--- src/rtl/multi_pulse_sync_pkg.sv ---
// Shared types for multi_pulse_sync: edge modes, report bundle,
// and the round-robin pick helper.
package multi_pulse_sync_pkg;

  typedef enum logic [1:0] {
    RISE = 2'b00,
    FALL = 2'b01,
    BOTH = 2'b10,
    OFF  = 2'b11
  } edge_mode_e;

  localparam int RPT_ID_W  = 5;
  localparam int RPT_CNT_W = 32;

  typedef struct packed {
    logic [RPT_ID_W-1:0]  id;
    logic [RPT_CNT_W-1:0] cnt;
    logic                 ovf;
  } rpt_t;

  // Lowest requesting index at or after ptr, wrapping modulo n.
  function automatic logic [RPT_ID_W-1:0] rr_pick(
    input logic [31:0] req,
    input int          ptr,
    input int          n
  );
    logic [RPT_ID_W-1:0] win;
    logic                found;
    int                  idx;
    win   = '0;
    found = 1'b0;
    for (int i = 0; i < 32; i++) begin
      if (i < n) begin
        idx = (ptr + i) % n;
        if (!found && req[idx[4:0]]) begin
          win   = idx[RPT_ID_W-1:0];
          found = 1'b1;
        end
      end
    end
    return win;
  endfunction

endpackage

--- src/rtl/multi_pulse_sync_chan.sv ---
// One capture channel: sync chain, stability filter, edge qualify.
// Ports: clk, n_rst, async_in, mode -> hit (same-cycle), pulse (registered).
module pulse_sync_chan
  import multi_pulse_sync_pkg::*;
#(
  parameter int SYNC_STAGES   = 2,
  parameter int FILTER_CYCLES = 0
) (
  input  logic       clk,
  input  logic       n_rst,
  input  logic       async_in,
  input  edge_mode_e mode,
  output logic       hit,
  output logic       pulse
);

  localparam int FW =
    (FILTER_CYCLES > 0) ? $clog2(FILTER_CYCLES + 1) : 1;

  logic [SYNC_STAGES-1:0] sync_q;
  logic                   lvl_q;
  logic [FW-1:0]          fcnt_q;
  logic                   s;
  logic                   diff;
  logic                   toggle;

  assign s = sync_q[SYNC_STAGES-1];

  always_comb begin
    diff   = (s != lvl_q);
    toggle = diff && (fcnt_q == FW'(FILTER_CYCLES));
    hit    = 1'b0;
    unique case (mode)
      RISE: hit = toggle && !lvl_q;
      FALL: hit = toggle && lvl_q;
      BOTH: hit = toggle;
      OFF:  hit = 1'b0;
    endcase
  end

  always_ff @(posedge clk or negedge n_rst) begin
    if (!n_rst) begin
      sync_q <= '0;
      lvl_q  <= 1'b0;
      fcnt_q <= '0;
      pulse  <= 1'b0;
    end else begin
      sync_q <= {sync_q[SYNC_STAGES-2:0], async_in};
      pulse  <= hit;
      if (toggle) begin
        lvl_q  <= s;
        fcnt_q <= '0;
      end else if (diff) begin
        fcnt_q <= fcnt_q + 1'b1;
      end else begin
        fcnt_q <= '0;
      end
    end
  end

endmodule

--- src/rtl/multi_pulse_sync.sv ---
// Multi-channel async event capture with per-channel counters and a
// round-robin ready/valid report slot draining the counts.
module multi_pulse_sync
  import multi_pulse_sync_pkg::*;
#(
  parameter int CHANNELS      = 4,
  parameter int SYNC_STAGES   = 2,
  parameter int FILTER_CYCLES = 0,
  parameter int CNT_W         = 4,
  localparam int ID_W =
    (CHANNELS > 1) ? $clog2(CHANNELS) : 1
) (
  input  logic                  clk,
  input  logic                  n_rst,
  input  logic [CHANNELS-1:0]   async_in,
  input  logic [2*CHANNELS-1:0] edge_mode,
  output logic [CHANNELS-1:0]   pulse,
  output logic                  rpt_valid,
  input  logic                  rpt_ready,
  output logic [ID_W-1:0]       rpt_id,
  output logic [CNT_W-1:0]      rpt_cnt,
  output logic                  rpt_ovf
);

  logic [CHANNELS-1:0] hit;
  logic [CNT_W-1:0]    cnt_q [CHANNELS];
  logic [CHANNELS-1:0] ovf_q;
  logic [ID_W-1:0]     ptr_q;
  logic [ID_W-1:0]     ptr_nx;
  logic [31:0]         req;
  logic [RPT_ID_W-1:0] win;
  logic [ID_W-1:0]     win_idx;
  logic                load;
  rpt_t                slot_q;
  logic                slot_unused;

  for (genvar g = 0; g < CHANNELS; g++) begin : g_chan
    pulse_sync_chan #(
      .SYNC_STAGES  (SYNC_STAGES),
      .FILTER_CYCLES(FILTER_CYCLES)
    ) u_chan (
      .clk     (clk),
      .n_rst   (n_rst),
      .async_in(async_in[g]),
      .mode    (edge_mode_e'(edge_mode[2*g +: 2])),
      .hit     (hit[g]),
      .pulse   (pulse[g])
    );
  end

  always_comb begin
    req = '0;
    for (int i = 0; i < CHANNELS; i++) begin
      req[i] = |cnt_q[i];
    end
    win     = rr_pick(req, int'(ptr_q), CHANNELS);
    win_idx = win[ID_W-1:0];
    load    = (!rpt_valid || rpt_ready) && (|req);
    if (int'(win_idx) + 1 == CHANNELS) ptr_nx = '0;
    else ptr_nx = win_idx + 1'b1;
  end

  // A hit on the channel being drained restarts its count at 1.
  always_ff @(posedge clk or negedge n_rst) begin
    if (!n_rst) begin
      for (int i = 0; i < CHANNELS; i++) begin
        cnt_q[i] <= '0;
      end
      ovf_q <= '0;
    end else begin
      for (int i = 0; i < CHANNELS; i++) begin
        if (load && win_idx == ID_W'(i)) begin
          cnt_q[i] <= CNT_W'(hit[i]);
          ovf_q[i] <= 1'b0;
        end else if (hit[i]) begin
          if (&cnt_q[i]) ovf_q[i] <= 1'b1;
          else cnt_q[i] <= cnt_q[i] + 1'b1;
        end
      end
    end
  end

  always_ff @(posedge clk or negedge n_rst) begin
    if (!n_rst) begin
      slot_q    <= '0;
      rpt_valid <= 1'b0;
      ptr_q     <= '0;
    end else if (load) begin
      slot_q.id  <= win;
      slot_q.cnt <= RPT_CNT_W'(cnt_q[win_idx]);
      slot_q.ovf <= ovf_q[win_idx];
      rpt_valid  <= 1'b1;
      ptr_q      <= ptr_nx;
    end else if (rpt_ready) begin
      rpt_valid <= 1'b0;
    end
  end

  assign rpt_id      = slot_q.id[ID_W-1:0];
  assign rpt_cnt     = slot_q.cnt[CNT_W-1:0];
  assign rpt_ovf     = slot_q.ovf;
  assign slot_unused = ^slot_q;

endmodule

--- config.mk ---
export PLATFORM = ihp-sg13g2
export DESIGN_NAME = multi_pulse_sync
export DESIGN_NICKNAME = d
export VERILOG_FILES = /design/src/rtl/multi_pulse_sync_pkg.sv /design/src/rtl/multi_pulse_sync_chan.sv /design/src/rtl/multi_pulse_sync.sv
export SDC_FILE = /design/constraint.sdc
export NUM_CORES = 1
export LEC_CHECK = 0
export CAP_MARGIN = 30
export CORE_MARGIN = 25
export CORE_UTILIZATION = 65
export DETAILED_ROUTE_END_ITERATION = 10
export DONT_BUFFER_PORTS = 1
export PLACE_DENSITY = 0.85
export SLEW_MARGIN = 10
export SYNTH_ARGS = -nofsm -noshare
export SYNTH_HDL_FRONTEND = slang
export SYNTH_HIERARCHICAL = 1
export SYNTH_SLANG_ARGS = --single-unit
--- constraint.sdc ---
create_clock -name clk -period 2.7 [get_ports clk]
set_input_delay 0.54 -clock clk [delete_from_list [all_inputs] [get_ports clk]]
set_output_delay 0.54 -clock clk [all_outputs]
set_load 0.005 [all_outputs]
After elaboration in Yosys (flattened, before gate mapping)
Index checks and enable logic that the tools add are counted.
Cells by class
  $add $sub $neg: 13
  $mul: 0
  div/mod/pow operators: 0
  magnitude comparators: 6
  equal/unequal tests: 24
  shifts and indexed selects: 0
  multiplexer cells: 59
  bitwise gates (word level): 8
  reduce and logical (&&, ||, !) cells: 63
Operators with widths (count)
  $mux W4: 14
  $mux W1: 30
  $eq A2 B2 Y1 const B: 10
  $logic_and A1 B1 Y1: 20
  $lt A5 B6 Y1 const B: 3
  $reduce_bool A2 Y1: 9
  $add A4 B1 Y4 const B: 4
  $pmux W1 S4: 4
  $reduce_and A2 Y1: 8
  $reduce_and A4 Y1: 4
  $reduce_or A16 Y1: 1
  $reduce_or A4 Y1: 4
  $eq A2 B1 Y1 const B: 5
  $logic_not A2 Y1: 5
  $mux W2: 5
  $bmux W1 S3: 3
  $bmux W4 S2: 1
  $logic_not A1 Y1: 8
  $ne A2 B2 Y1 const B: 4
  $lt A2 B6 Y1 const B: 1
  $reduce_or A2 Y1: 3
  $add A1 B1 Y1 const B: 4
  $add A2 B1 Y2 const B: 2
  $add A2 B2 Y2 const B: 2
  10 further kinds: 19
Word-level totals
  flip-flop bits (word level): 50
  bits in latches: 0
  bits in writable memories: 0
  ROM bits: 0
  bits of input ports: 15
  output and inout port bits: 12
  word-level logic and storage cells: 202
  memories kept: 0

Depth between registers and ports, before layout
Gate-level depths: netlist of run 1.
  depth in word-level cells: 17
  gate-level depth with buffers: 8
  depth with buffers taken out: 8

By module
The synthesis of run 1 kept the hierarchy.
By module, submodules not included
  multi_pulse_sync: instances 1, cells each 180, area an instance 3057.0 µm², sequential area each 1469.7 µm²
  pulse_sync_chan: instances 4, cells each 11, area an instance 255.8 µm², sequential area each 196.0 µm²

Worst setup path before layout of run 1
No wires, ideal clock.
  kind: input-to-reg
  start point: in edge_mode[7]
  end point: reg cnt_q[2] in the netlist's numbering
  library setup time: 0.119 ns
  arrival time: 1.323 ns
  data required time: 2.581 ns
  path slack: 1.258 ns
  stages on the path: 8
  buffers on the path: 0
  cells stage by stage: nor2b_1 a21oi_1 o21ai_1 inv_1 nor3_1 nand3_1 o21ai_1 nor2b_1
Between the ends
  longest elaborated chain between the ends: 4
  elaborated cells between the ends (all ways): 7
  those cells by class: eq/ne (3); mux (1); reduce/logical (3)
RTL lines
  start: declaration: RTL line multi_pulse_sync.sv:16  | input logic [2*CHANNELS-1:0] edge_mode,
  $eq A2 B2 Y1, or another cell as far along: RTL line multi_pulse_sync_chan.sv:33  | unique case (mode)
  $pmux W1 S4 (*): RTL line multi_pulse_sync_chan.sv:33
  named net hit[3]: RTL line multi_pulse_sync.sv:25  | logic [CHANNELS-1:0] hit;
  $reduce_bool A2 Y1 (no line) (*)
  $reduce_and A2 Y1 (no line) (*)
  end signal: indexed assignment: RTL line multi_pulse_sync.sv:73  | cnt_q[i] <= CNT_W'(hit[i]);
  end signal: indexed assignment: RTL line multi_pulse_sync.sv:77  | else cnt_q[i] <= cnt_q[i] + 1'b1;
  end: declaration: RTL line multi_pulse_sync.sv:26  | logic [CNT_W-1:0] cnt_q [CHANNELS];
The timed path passes the listed nets; every way through them passes the cells marked *.
A chain may end at the register's enable or synchronous reset.

Worst setup path after layout of run 1
  start point: reg cnt_q[12] in the netlist's numbering
  end point: reg cnt_q[13] in the netlist's numbering
Between the ends
  longest elaborated chain between the ends: 17
  elaborated cells between the ends (all ways): 34
  those cells by class: add/sub (1); eq/ne (1); mux (18); reduce/logical (14)
RTL lines
  $reduce_or A4 Y1: RTL line multi_pulse_sync.sv:54  | req[i] = |cnt_q[i];
  $bmux W1 S2: RTL line multi_pulse_sync_pkg.sv:35  | if (!found && req[idx[4:0]]) begin
  $mux W1 (implied by the code): RTL line multi_pulse_sync_pkg.sv:35
  $mux W1: RTL line multi_pulse_sync_pkg.sv:35
  $logic_not A1 Y1: RTL line multi_pulse_sync_pkg.sv:35
  $logic_and A1 B1 Y1: RTL line multi_pulse_sync_pkg.sv:35
  $mux W1: RTL line multi_pulse_sync_pkg.sv:35
  $logic_not A1 Y1: RTL line multi_pulse_sync_pkg.sv:35
  $logic_and A1 B1 Y1: RTL line multi_pulse_sync_pkg.sv:35
  $mux W1: RTL line multi_pulse_sync_pkg.sv:35
  $logic_not A1 Y1: RTL line multi_pulse_sync_pkg.sv:35
  $logic_and A1 B1 Y1: RTL line multi_pulse_sync_pkg.sv:35
  $mux W2: RTL line multi_pulse_sync_pkg.sv:35
  $logic_not A2 Y1: RTL line multi_pulse_sync.sv:72  | if (load && win_idx == ID_W'(i)) begin
  $logic_and A1 B1 Y1: RTL line multi_pulse_sync.sv:72
  $ne A2 B2 Y1 (no line) or $reduce_bool A2 Y1 (tied branches)
  $reduce_and A2 Y1 (no line)
Parallel ways exist; a longest one is shown, timed or not. The select of a mux whose other input is x is not followed.

==> key figures, run 1 <==
Outcome
  • Status: finished clean

Global routing
  • Largest net degree at the start of global routing: 47
  • Initial antenna violation count: 0
  • Overall Global Routing Usage: 5.983%
  • GRT Metal3 Usage: 8.466%
  • Most Crowded Layer GR: Metal2
  • Number of global-route vias before repair: 1,697
  • GR Util Metal4: 0%
  • Overflow after GRT: 0
  • GR Util Metal2: 16.41%
  • First-pass GRT wire length: 10.79 mm

Synth
  • Top cells by area, synth: dfrbpq_1 (55%), mux2_1 (5.8%), a221oi_1 (5.7%)
  • Syn Inst Count: 224
  • Post-synth top area cell: dfrbpq_1
  • Post-synthesis sequential area ratio: 55.23%
  • Post-synthesis cell type count: 30
  • Top cell type's share of synthesized area: 55.23%
  • Syn Nets: 239
  • Mapped Avg Cell Area: 18.22 um^2
  • Synth Cell Area: 4081 um^2
  • Most numerous cell in the Yosys netlist: dfrbpq_1
  • Ys flop type: dfrbpq_1
  • Yosys reg bits: 46
  • Most frequent cells after synthesis: dfrbpq_1 (46), nor2_1 (25), inv_1 (23)
  • Yosys warning count: 7

Clocking
  • CTS tree: built
  • Post-CTS Setup Inserts: 0
  • CTS Buf Count: 9
  • Reg clk slew, reported paths: 0.04 ns
  • Clk sinks: 46
  • # hold bufs at CTS: 0
  • Bufs on Longest Clock Path: 2
  • Clock root buffer master: buf_4
  • H-tree levels: 3
  • Worst skew pair latency: 0.23 ns
  • CTS resizes: 0

Floorplanning
  • Full die area: 16,700 um^2
  • Row cnt: 20
  • Core area: 5951 um^2
  • Top Ports: 27
  • Chip Height: 129.2 um
  • Die width: 129.2 um
  • N_taps: 0
  • Initial Util: 68.57%

Worst hold path
  • Hold Path Stages: 0
  • Worst min-delay path class: register to register

Detailed routing
  • Drt pass-1 iters: 4
  • Residual DRC: 0
  • Vias: 1,729
  • Drt wl/cell: 29.68 um
  • Post-route ant nets: 0
  • Initial DRC count: 95
  • Routed wire length: 6.827 mm
  • Via-to-Cell Ratio: 7.517

STA
  • Minimum clock period: 1.819 ns
  • Final hold slack: 0.1957 ns
  • Slew Viols, Final: 0
  • Period utilisation layout: 67.38%
  • Post-route setup TNS: 0 ns
  • Fmax: 549.7 MHz
  • Hold Fails Final Rpt: 0
  • Max-fanout violation count: 0
  • RSZ-0062 raised after global routing: no
  • Layout Skew: 0.004257 ns
  • Final Setup Violations: 0
  • Relative slew slack: 79.50%
  • Worst-Margin Slew: 0.5141 ns

Power and ir drop
  • Worst VDD drop: 0.003010 V
  • Leakage: 136.4 nW
  • Pwr/cell area: 577.8 nW/um^2

Cells and area
  • Antenna diodes: 0
  • Share of layout cells above drive strength 1: 5.652%
  • Final instance area: 4117 um^2
  • # fillers: 268
  • P&R area growth vs syn: 0.8892%
  • Net count, final: 245

Placement
  • Post-DP HPWL: 5.098 mm
  • Input/output buffers: 0
  • Final GP Congestion: 0.4461
  • Placed cell area: 3975 um^2

Critical path
  • CP peak stage delay: 0.45 ns
  • CP Data Arrival Time: 1.91 ns
  • Worst setup SP type: register
  • Crit-path cells: or4_1 -> mux2_1 -> a221oi_1 -> nor2b_2 -> buf_1 -> a221oi_1
  • CP most frequent cell: a221oi_1
  • R2R cell count: 6
  • CP Max Fanout: 8
  • Worst Path Class, Setup: register to register
  • WP data required: 2.79 ns
  • Critical Path Sink Type: register
  • Slowest stage cell, crit path: a221oi_1

Job
  • Max Cap Viol: 0
-- metal layers --
metal   part of all wire, %  routed length, um  up-vias
Metal5                 0.19                 13        -
Metal4                  6.5                441        2
Metal3                   40               2698       79
Metal2                   54               3674      805
Metal1                    -                  -      843
-- kinds of logic after synthesis --
logic type,count (synthesis),synth area share [%]
compound gates,38,10.93
xor+xnor,1,0.3557
buf+inv,36,7.070
flops,46,55.23
mux,13,5.781
simple gates,90,20.63
-- cells in the final DEF, fill, tap and decap left out, drive strengths merged, types with 3 or more instances in the layout --
cell type	Yosys	layout
nand3	13	13
nor2	26	26
a22oi	8	8
nand2	8	8
dfrbpq	46	46
mux2	13	13
nor2b	14	14
o21ai	8	8
nand4	4	4
nor4	5	5
and2	3	3
inv	23	25
or4	4	4
buf	13	17
a21oi	6	6
a221oi	16	16
nor3	6	6
-- state kept, by name, indices dropped and copies added, names as in the netlist --
signal and flops:
ovf_q 4, g_chan.u_chan/lvl_q 4, ptr_q 2, rpt_id 2
g_chan.u_chan/sync_q 8, cnt_q 16, rpt_cnt 4, rpt_valid 1
g_chan.u_chan/pulse 4, rpt_ovf 1
-- power by group --
group	total, W	internal [W]	switching, W
clock network	0.000270	0.000125	0.000145
registers	0.00134	0.00120	0.000132
logic	0.000773	0.000345	0.000427
total	0.00238	0.00167	0.000704
-- worst max-delay path: cells and delay by family, from the launching register on --
kind / cells / cell delay [ns]
AO/OA/AOI/OAI: 2 / 0.63
buffers and inverters: 1 / 0.19
flip-flops: 1 / 0.22
multiplexers: 1 / 0.15
AND/OR/NAND/NOR: 2 / 0.50
-- layout make-up --
cell class	instances	area (um^2)	share of cell area, %
Multi-Input combinational cell	142	1539	37.37
Timing Repair Buffer	8	58.06	1.410
Sequential cell	46	2253	54.74
Clock inverter	2	10.89	0.2644
Clock buffer	9	130.6	3.173
Inverter	23	125.2	3.041
-- worst paths after layout --
check | startpoint | end | slack [ns]
worst max-delay path | cnt_q[12] | cnt_q[13] | 0.88
worst min-delay path | g_chan[1].u_chan/sync_q[0] | g_chan[1].u_chan/sync_q[1] | 0.20
worst max register to register | cnt_q[12] | cnt_q[13] | 0.88
worst min register to register | g_chan[1].u_chan/sync_q[0] | g_chan[1].u_chan/sync_q[1] | 0.20
max in group asynchronous | n_rst | g_chan[3].u_chan/sync_q[1] | 2.26
min in group asynchronous | n_rst | cnt_q[7] | 0.41
-- through the flow --
stage / setup slack, ns / cells / power [W] / util [%]
floorplan: 1.258 / 224 / 0.001993 / -
global placement: 1.026 / 219 / 0.002059 / 66.80
detailed placement: 0.9528 / 219 / 0.002107 / 66.80
CTS: 0.9123 / 230 / 0.002376 / 69.18
global route: 0.7592 / 230 / 0.002505 / 69.18
finish: 0.8807 / 230 / 0.002379 / 69.18
Power figures use the tool's default switching activity.
==> run 2, diff against run 1 <==
--- a/config.mk
+++ b/config.mk
@@ -7,10 +7,10 @@
 export LEC_CHECK = 0
 export CAP_MARGIN = 30
 export CORE_MARGIN = 25
-export CORE_UTILIZATION = 65
+export CORE_UTILIZATION = 55
 export DETAILED_ROUTE_END_ITERATION = 10
 export DONT_BUFFER_PORTS = 1
-export PLACE_DENSITY = 0.85
+export PLACE_DENSITY = 0.77
 export SLEW_MARGIN = 10
 export SYNTH_ARGS = -nofsm -noshare
 export SYNTH_HDL_FRONTEND = slang
==> constraint.sdc (replaced) <==
create_clock -name clk -period 1.5 [get_ports clk]
set_input_delay 0.3 -clock clk [delete_from_list [all_inputs] [get_ports clk]]
set_output_delay 0.3 -clock clk [all_outputs]
set_load 0.005 [all_outputs]
==> run 2 against run 1 <==
Critical path type unchanged. Worst setup slack worse by 0.79 ns. Critical path depth rose by 1. Maximum frequency increased by 29%.
==> key figures, run 2 (synthesis results as in run 1) <==
Worst hold path
  • Hold Path Stages: 0 (unchanged)
  • Worst min-delay path class: primary input to register
  • HP Start: async_in[3]
  • Worst hold endpoint: g_chan[3].u_chan/sync_q[0]

Cells and area
  • Net count, final: 263 (+7.3%)
  • Largest registers: cnt_q (16), g_chan.u_chan/sync_q (8)
  • Antenna diodes: 0 (unchanged)
  • P&R area growth vs syn: 4.847%
  • Top reg by flops: cnt_q
  • Share of layout cells above drive strength 1: 8.468% (+2.8 points)
  • Commonest non-fill, non-tap cells in the layout: dfrbpq_1 (46), inv_1 (25), nor2_1 (25), buf_1 (19), a221oi_1 (16)
  • Most common cell after layout, fill and taps aside: dfrbpq_1
  • Max FFs per register: 16 (unchanged)
  • Final instance area: 4278 um^2 (+3.9%)
  • Final std cells w/o fill: 248 (+7.8%)

STA
  • Relative slew slack: 90.38% (+11 points)
  • Worst-Margin Slew: 0.2411 ns (-0.2730 ns)
  • Slew Viols, Final: 0 (unchanged)
  • Minimum clock period: 1.409 ns (-0.4105 ns)
  • Post-route setup TNS: 0 ns (unchanged)
  • Layout Skew: 0.007722 ns (+0.003465 ns)
  • Final Setup Violations: 0 (unchanged)
  • Period utilisation layout: 93.92% (+27 points)
  • Final hold slack: 0.09589 ns (-0.09982 ns)
  • Hold Fails Final Rpt: 0 (unchanged)
  • RSZ-0062 raised after global routing: no
  • Max-fanout violation count: 0 (unchanged)
  • Fmax: 709.8 MHz (+29%)

Placement
  • Placed cell count: 234 (+6.8%)
  • Placed cell area: 4099 um^2 (+3.1%)
  • Final GP Congestion: 0.4776 (+7.1%)
  • Input/output buffers: 0 (unchanged)
  • Post-DP HPWL: 5.014 mm (-1.6%)

Critical path
  • Delay-heaviest family, CP: simple AND/OR/NAND/NOR gates
  • CP bufs+invs: 2 (+1)
  • Worst Path Class, Setup: register to register
  • Worst setup SP type: register
  • CP Max Fanout: 6 (-2)
  • Reg-to-Reg Start: cnt_q[4]
  • Worst Setup SP: cnt_q[4]
  • CP Data Arrival Time: 1.51 ns (-0.40 ns)
  • Reg2reg end: rpt_cnt[0]
  • Critical Path Sink Type: register
  • Crit-path cells: or4_1 -> mux2_1 -> a221oi_1 -> buf_2 -> and2_2 -> buf_2 -> a221oi_1
  • WP data required: 1.60 ns (-1.19 ns)
  • CP peak stage delay: 0.25 ns (-0.20 ns)
  • R2R cell count: 7 (+1)
  • Worst reg-to-reg setup slack: 0.09 ns (-0.79 ns)
  • Slowest stage cell, crit path: or4_1

Global routing
  • Number of global-route vias before repair: 1,725 (+1.6%)
  • First-pass GRT wire length: 10.74 mm (-0.40%)
  • Overflow after GRT: 0 (unchanged)
  • Overall Global Routing Usage: 5.329% (-0.65 points)
  • Largest net degree at the start of global routing: 47 (unchanged)
  • Initial antenna violation count: 0 (unchanged)

Detailed routing
  • Wl on Metal2: 3.505 mm (-4.6%)
  • Post-route ant nets: 0 (unchanged)
  • Routed wire length: 6.634 mm (-2.8%)
  • Drt wl/cell: 26.75 um (-9.9%)
  • Via-to-Cell Ratio: 6.746 (-10%)
  • Vias: 1,673 (-3.2%)
  • Residual DRC: 0 (unchanged)
  • Metal4 wire length: 238 um (-46%)
  • Drt pass-1 iters: 4 (unchanged)
  • Initial DRC count: 118 (+24%)
  • Routed wl Metal3: 2.891 mm (+7.2%)

Floorplanning
  • Chip Height: 136.1 um (+5.3%)
  • N_taps: 0 (unchanged)
  • Initial Util: 57.43% (-11 points)
  • Full die area: 18,530 um^2 (+11%)
  • Row cnt: 22 (+10%)
  • Die width: 136.1 um (+5.3%)
  • Core area: 7105 um^2 (+19%)
  • Top Ports: 27 (unchanged)

Power and ir drop
  • Clk pwr share: 10.7% (-0.6 points)
  • Power Internal: 0.003184 W (+90%)
  • Switch share: 28.96% (-0.65 points)
  • Net switching power: 0.001298 W (+84%)
  • Leakage: 197.6 nW (+45%)
  • Sequential power share: 53.0% (-3.2 points)
  • Pwr/cell area: 1048 nW/um^2 (+81%)
  • Gate power share: 36.4% (+3.9 points)
  • Worst VDD drop: 0.004090 V (+36%)

Clocking
  • Reg clk slew, reported paths: 0.05 ns (about the same)
  • CTS Buf Count: 9 (unchanged)
  • Clock root buffer master: buf_4
  • Worst skew pair latency: 0.23 ns (about the same)
  • CTS tree: built
  • Clk sinks: 46 (unchanged)
  • H-tree levels: 3 (unchanged)
  • # hold bufs at CTS: 0 (unchanged)
  • Bufs on Longest Clock Path: 2 (unchanged)

Outcome
  • Status: finished clean

Job
  • Max Cap Viol: 0 (unchanged)
==> run 2: worst max path at each step <==
stage	end	slack, ns	cells past startpoint
after global placement	rpt_cnt[2]	0.05	6
after floorplan	rpt_cnt[3]	0.21	8
final	rpt_cnt[0]	0.09	7
after detailed placement	rpt_cnt[3]	0.01	7
after CTS	rpt_cnt[0]	0.05	7
after global routing	rpt_cnt[0]	0.006	7
==> run 2: metal layers <==
| layer | up-vias | part of all wire, % | GRT usage (%) |
|---|---|---|---|
| Metal1 | 880 | - | - |
| Metal2 | 759 | 53 | 13.96 |
| Metal3 | 34 | 44 | 8.023 |
| Metal4 | 0 | 3.6 | 0.02534 |
| Metal5 | - | 0 | 0 |
==> run 2: worst reg2reg max path, stage delays in order, from the launching register on <==
cell and delay [ns]:
dfrbpq_1 0.21, or4_1 0.25, mux2_1 0.13, a221oi_1 0.17, buf_2 0.15, and2_2 0.14, buf_2 0.13, a221oi_1 0.10
==> run 2: through the flow <==
stage,setup WS [ns],util [%],total power (W)
2_1_floorplan,0.2052,-,0.003588
3_3_place_gp,0.04806,57.69,0.003901
3_5_place_dp,0.01301,57.69,0.003948
4_1_cts,0.04978,59.70,0.004434
5_1_grt,0.006236,60.21,0.004747
6_report,0.09117,60.21,0.004482
==> run 2: power by group through the flow <==
stage / registers (W) / clock network (W) / logic (W)
floorplan: 0.00234 / 0 / 0.00125
global placement: 0.00239 / 0 / 0.00151
detailed placement: 0.00240 / 0 / 0.00155
CTS: 0.00238 / 0.000494 / 0.00156
global route: 0.00242 / 0.000536 / 0.00179
finish: 0.00237 / 0.000478 / 0.00163
==> run 2: what timing repair did <==
item                       in CTS  in global routing
setup buffers                   0                  3
gates resized for setup         1                  4
pin swaps                       0                  2
setup endpoints to repair       1                 11
==> run 2: cell type report <==
cell class	count	area (um^2)
fill	363	2827
sequential	46	2253
multi-input combinational	142	1540
timing repair buffer	26	217.7
clock buffer	9	130.6
inverter	23	125.2
clock inverter	2	10.89
==> run 3, diff against run 2 <==
--- a/config.mk
+++ b/config.mk
@@ -5,9 +5,10 @@
 export SDC_FILE = /design/constraint.sdc
 export NUM_CORES = 1
 export LEC_CHECK = 0
+export ABC_AREA = 1
 export CAP_MARGIN = 30
 export CORE_MARGIN = 25
-export CORE_UTILIZATION = 55
+export CORE_UTILIZATION = 56
 export DETAILED_ROUTE_END_ITERATION = 10
 export DONT_BUFFER_PORTS = 1
 export PLACE_DENSITY = 0.77
==> run 3 against run 2 <==
Sequential share of layout area fell by 7.0 points. Count of clock-buffer cells in the layout unchanged. First-iteration DRC count rose by 0.85%. Sequential cell count did not move. Critical path type unchanged. Final cell count rose by 41%. Synthesized cell count grew 33%. Wire length is 15% higher. Cell area rose by 16%. Non-clock buffer count rose by 23. Global-route usage rose by 0.11 points. Via count is 23% higher. Largest cell class unchanged. Critical endpoint is now ptr_q[1]. Worst setup slack got worse by 0.075 ns.
==> key figures, run 3 <==
Synth
  • Post-synth top area cell: dfrbpq_1
  • Yosys warning count: 7 (unchanged)
  • Post-synthesis sequential area ratio: 50.61% (-4.6 points)
  • Ys flop type: dfrbpq_1
  • Mapped Avg Cell Area: 14.99 um^2 (-18%)
  • Top cells by area, synth: dfrbpq_1 (51%), nand2_1 (9.3%), nand3_1 (7.5%)
  • Most numerous cell in the Yosys netlist: nand2_1
  • Yosys reg bits: 46 (unchanged)
  • Syn Inst Count: 297 (+33%)
  • Most frequent cells after synthesis: nand2_1 (57), dfrbpq_1 (46), nand3_1 (37)
  • Post-synthesis cell type count: 25 (-17%)
  • Syn Nets: 312 (+31%)
  • Top cell type's share of synthesized area: 50.61% (-4.6 points)
  • Synth Cell Area: 4453 um^2 (+9.1%)

Clocking
  • # hold bufs at CTS: 0 (unchanged)
  • Bufs on Longest Clock Path: 2 (unchanged)
  • Reg clk slew, reported paths: 0.05 ns (about the same)
  • Clk sinks: 46 (unchanged)
  • Clock root buffer master: buf_4
  • CTS tree: built
  • Worst skew pair latency: 0.23 ns (about the same)
  • CTS Buf Count: 9 (unchanged)
  • H-tree levels: 3 (unchanged)

Placement
  • Final GP Congestion: 0.4830 (+1.1%)
  • Input/output buffers: 0 (unchanged)
  • Post-DP HPWL: 5.552 mm (+11%)

Critical path
  • WP data required: 1.61 ns (about the same)
  • Worst setup SP type: register
  • Worst Path Class, Setup: register to register
  • CP peak stage delay: 0.19 ns (-0.06 ns)
  • Critical Path Sink Type: register
  • Crit-path cells: nor2_2 -> nand3_1 -> nand2_2 -> nand2_1 -> nand2_2 -> nand3_1 -> nor2_1 -> nor2_2 -> nor3_2 -> buf_1 -> nor2_1 -> o21ai_1
  • Slowest stage cell, crit path: dfrbpq_1
  • CP Data Arrival Time: 1.59 ns (+0.08 ns)
  • CP Max Fanout: 7 (+1)
  • Worst reg-to-reg setup slack: 0.02 ns (-0.07 ns)

Global routing
  • Overflow after GRT: 0 (unchanged)
  • Largest net degree at the start of global routing: 47 (unchanged)
  • Overall Global Routing Usage: 5.437% (+0.11 points)
  • Initial antenna violation count: 0 (unchanged)
  • Number of global-route vias before repair: 2,030 (+18%)
  • First-pass GRT wire length: 11.96 mm (+11%)

Floorplanning
  • N_taps: 0 (unchanged)
  • Initial Util: 57.99% (+0.56 points)
  • Core area: 7679 um^2 (+8.1%)
  • Die width: 139.2 um (+2.2%)
  • Chip Height: 139.2 um (+2.2%)
  • Top Ports: 27 (unchanged)
  • Row cnt: 23 (+4.5%)
  • Full die area: 19,370 um^2 (+4.5%)

STA
  • Final Setup Violations: 0 (unchanged)
  • Period utilisation layout: 98.89% (+5.0 points)
  • Max-fanout violation count: 0 (unchanged)
  • Post-route setup TNS: 0 ns (unchanged)
  • Fmax: 674.1 MHz (-5.0%)
  • Minimum clock period: 1.483 ns (+0.07456 ns)
  • Final hold slack: 0.09408 ns (-0.001814 ns)
  • Relative slew slack: 91.07% (+0.68 points)
  • Worst-Margin Slew: 0.2240 ns (-0.01710 ns)
  • Slew Viols, Final: 0 (unchanged)
  • RSZ-0062 raised after global routing: yes
  • Layout Skew: 0.01016 ns (+0.002437 ns)
  • Hold Fails Final Rpt: 0 (unchanged)

Worst hold path
  • Worst min-delay path class: primary input to register

Job
  • Max Cap Viol: 0 (unchanged)

Detailed routing
  • Routed wire length: 7.644 mm (+15%)
  • Residual DRC: 0 (unchanged)
  • Drt pass-1 iters: 4 (unchanged)
  • Initial DRC count: 119 (+0.85%)
  • Vias: 2,050 (+23%)
  • Via-to-Cell Ratio: 5.874 (-13%)
  • Post-route ant nets: 0 (unchanged)
  • Drt wl/cell: 21.90 um (-18%)

Cells and area
  • Commonest non-fill, non-tap cells in the layout: nand2_1 (43), buf_1 (42), dfrbpq_1 (40), nand3_1 (37), a21oi_1 (27)
  • Antenna diodes: 0 (unchanged)
  • Most common cell after layout, fill and taps aside: nand2_1
  • Largest registers: cnt_q (16), g_chan.u_chan/sync_q (8)
  • Net count, final: 364 (+38%)
  • # fillers: 403 (+11%)
  • Top reg by flops: cnt_q
  • P&R area growth vs syn: 11.37%
  • Util after Layout: 64.58% (+4.4 points)
  • Max FFs per register: 16 (unchanged)
  • Share of layout cells above drive strength 1: 21.78% (+13 points)

Outcome
  • Status: finished clean
[run 3: changes by cell type in the layout (fill, tap and decap cells not counted), moves of 8 or more]
cell | before | now
a21oi_1 | 6 | 27
a22oi_1 | 8 | 0
mux2_1 | 13 | 0
nor2_2 | 1 | 20
nand3_1 | 13 | 37
nand2_1 | 8 | 43
a221oi_1 | 16 | 0
buf_1 | 19 | 42
nand2_2 | 0 | 22
[run 3: through the flow]
stage / setup slack [ns] / instances / cell area [um^2]
floorplan: 0.1827 / 297 / 4453
global placement: 0.01692 / 319 / 4567
detailed placement: -0.009586 / 319 / 4567
CTS: 0.01575 / 331 / 4725
global route: -0.08304 / 349 / 4959
finish: 0.01661 / 349 / 4959
[run 3: area by class of cell]
type                    count  area, um^2  share of cell area [%]
flip-flops and latches     46        2264                   45.66
multi-input cells         213        1976                   39.85
repair buffers             49       397.4                   8.013
inverters                  30       179.6                   3.622
clock buffers               9       130.6                   2.634
clock inverters             2       10.89                  0.2195
[run 3: worst paths after layout]
check | startpoint | endpoint | cells after the start
min in group asynchronous | n_rst | cnt_q[12] | 0
max | cnt_q[5] | ptr_q[1] | 12
min reg2reg | g_chan[2].u_chan/sync_q[0] | g_chan[2].u_chan/sync_q[1] | 0
max reg2reg | cnt_q[5] | ptr_q[1] | 12
min | async_in[3] | g_chan[3].u_chan/sync_q[0] | 0
max in group asynchronous | n_rst | rpt_valid | 0
[run 3: timing repair]
item / 4_1_cts / 5_1_grt
setup buffers: 1 / 18
gates resized for setup: 3 / 30
pin swaps: 1 / 26
setup endpoints to repair: 3 / 27
[run 3: cells by family after synthesis]
group | after synthesis | share of synthesized area [%]
buffers and inverters | 38 | 6.764
XOR/XNOR | 8 | 2.608
AO/OA/AOI/OAI | 39 | 8.109
AND/OR/NAND/NOR | 166 | 31.91
flip-flops | 46 | 50.61
[run 3: worst max-delay path: cells and delay by family (launching register included)]
kind,cells,cell delay [ns]
flops,1,0.19
buf+inv,1,0.10
compound gates,1,0.04
simple gates,10,1.03
[run 3: metal layers]
| metal | vias to the layer above | track usage (%) | routed length [um] |
|---|---|---|---|
| Metal4 | 0 | 0.2582 | 430 |
| Metal5 | - | 0 | 0 |
| Metal2 | 883 | 13.78 | 4054 |
| Metal1 | 1106 | - | - |
| Metal3 | 61 | 8.360 | 3159 |
Power of run 3 is left out: the tool's default activity adds up to more than one toggle a clock period on the data nets, which glitch-free logic cannot reach.
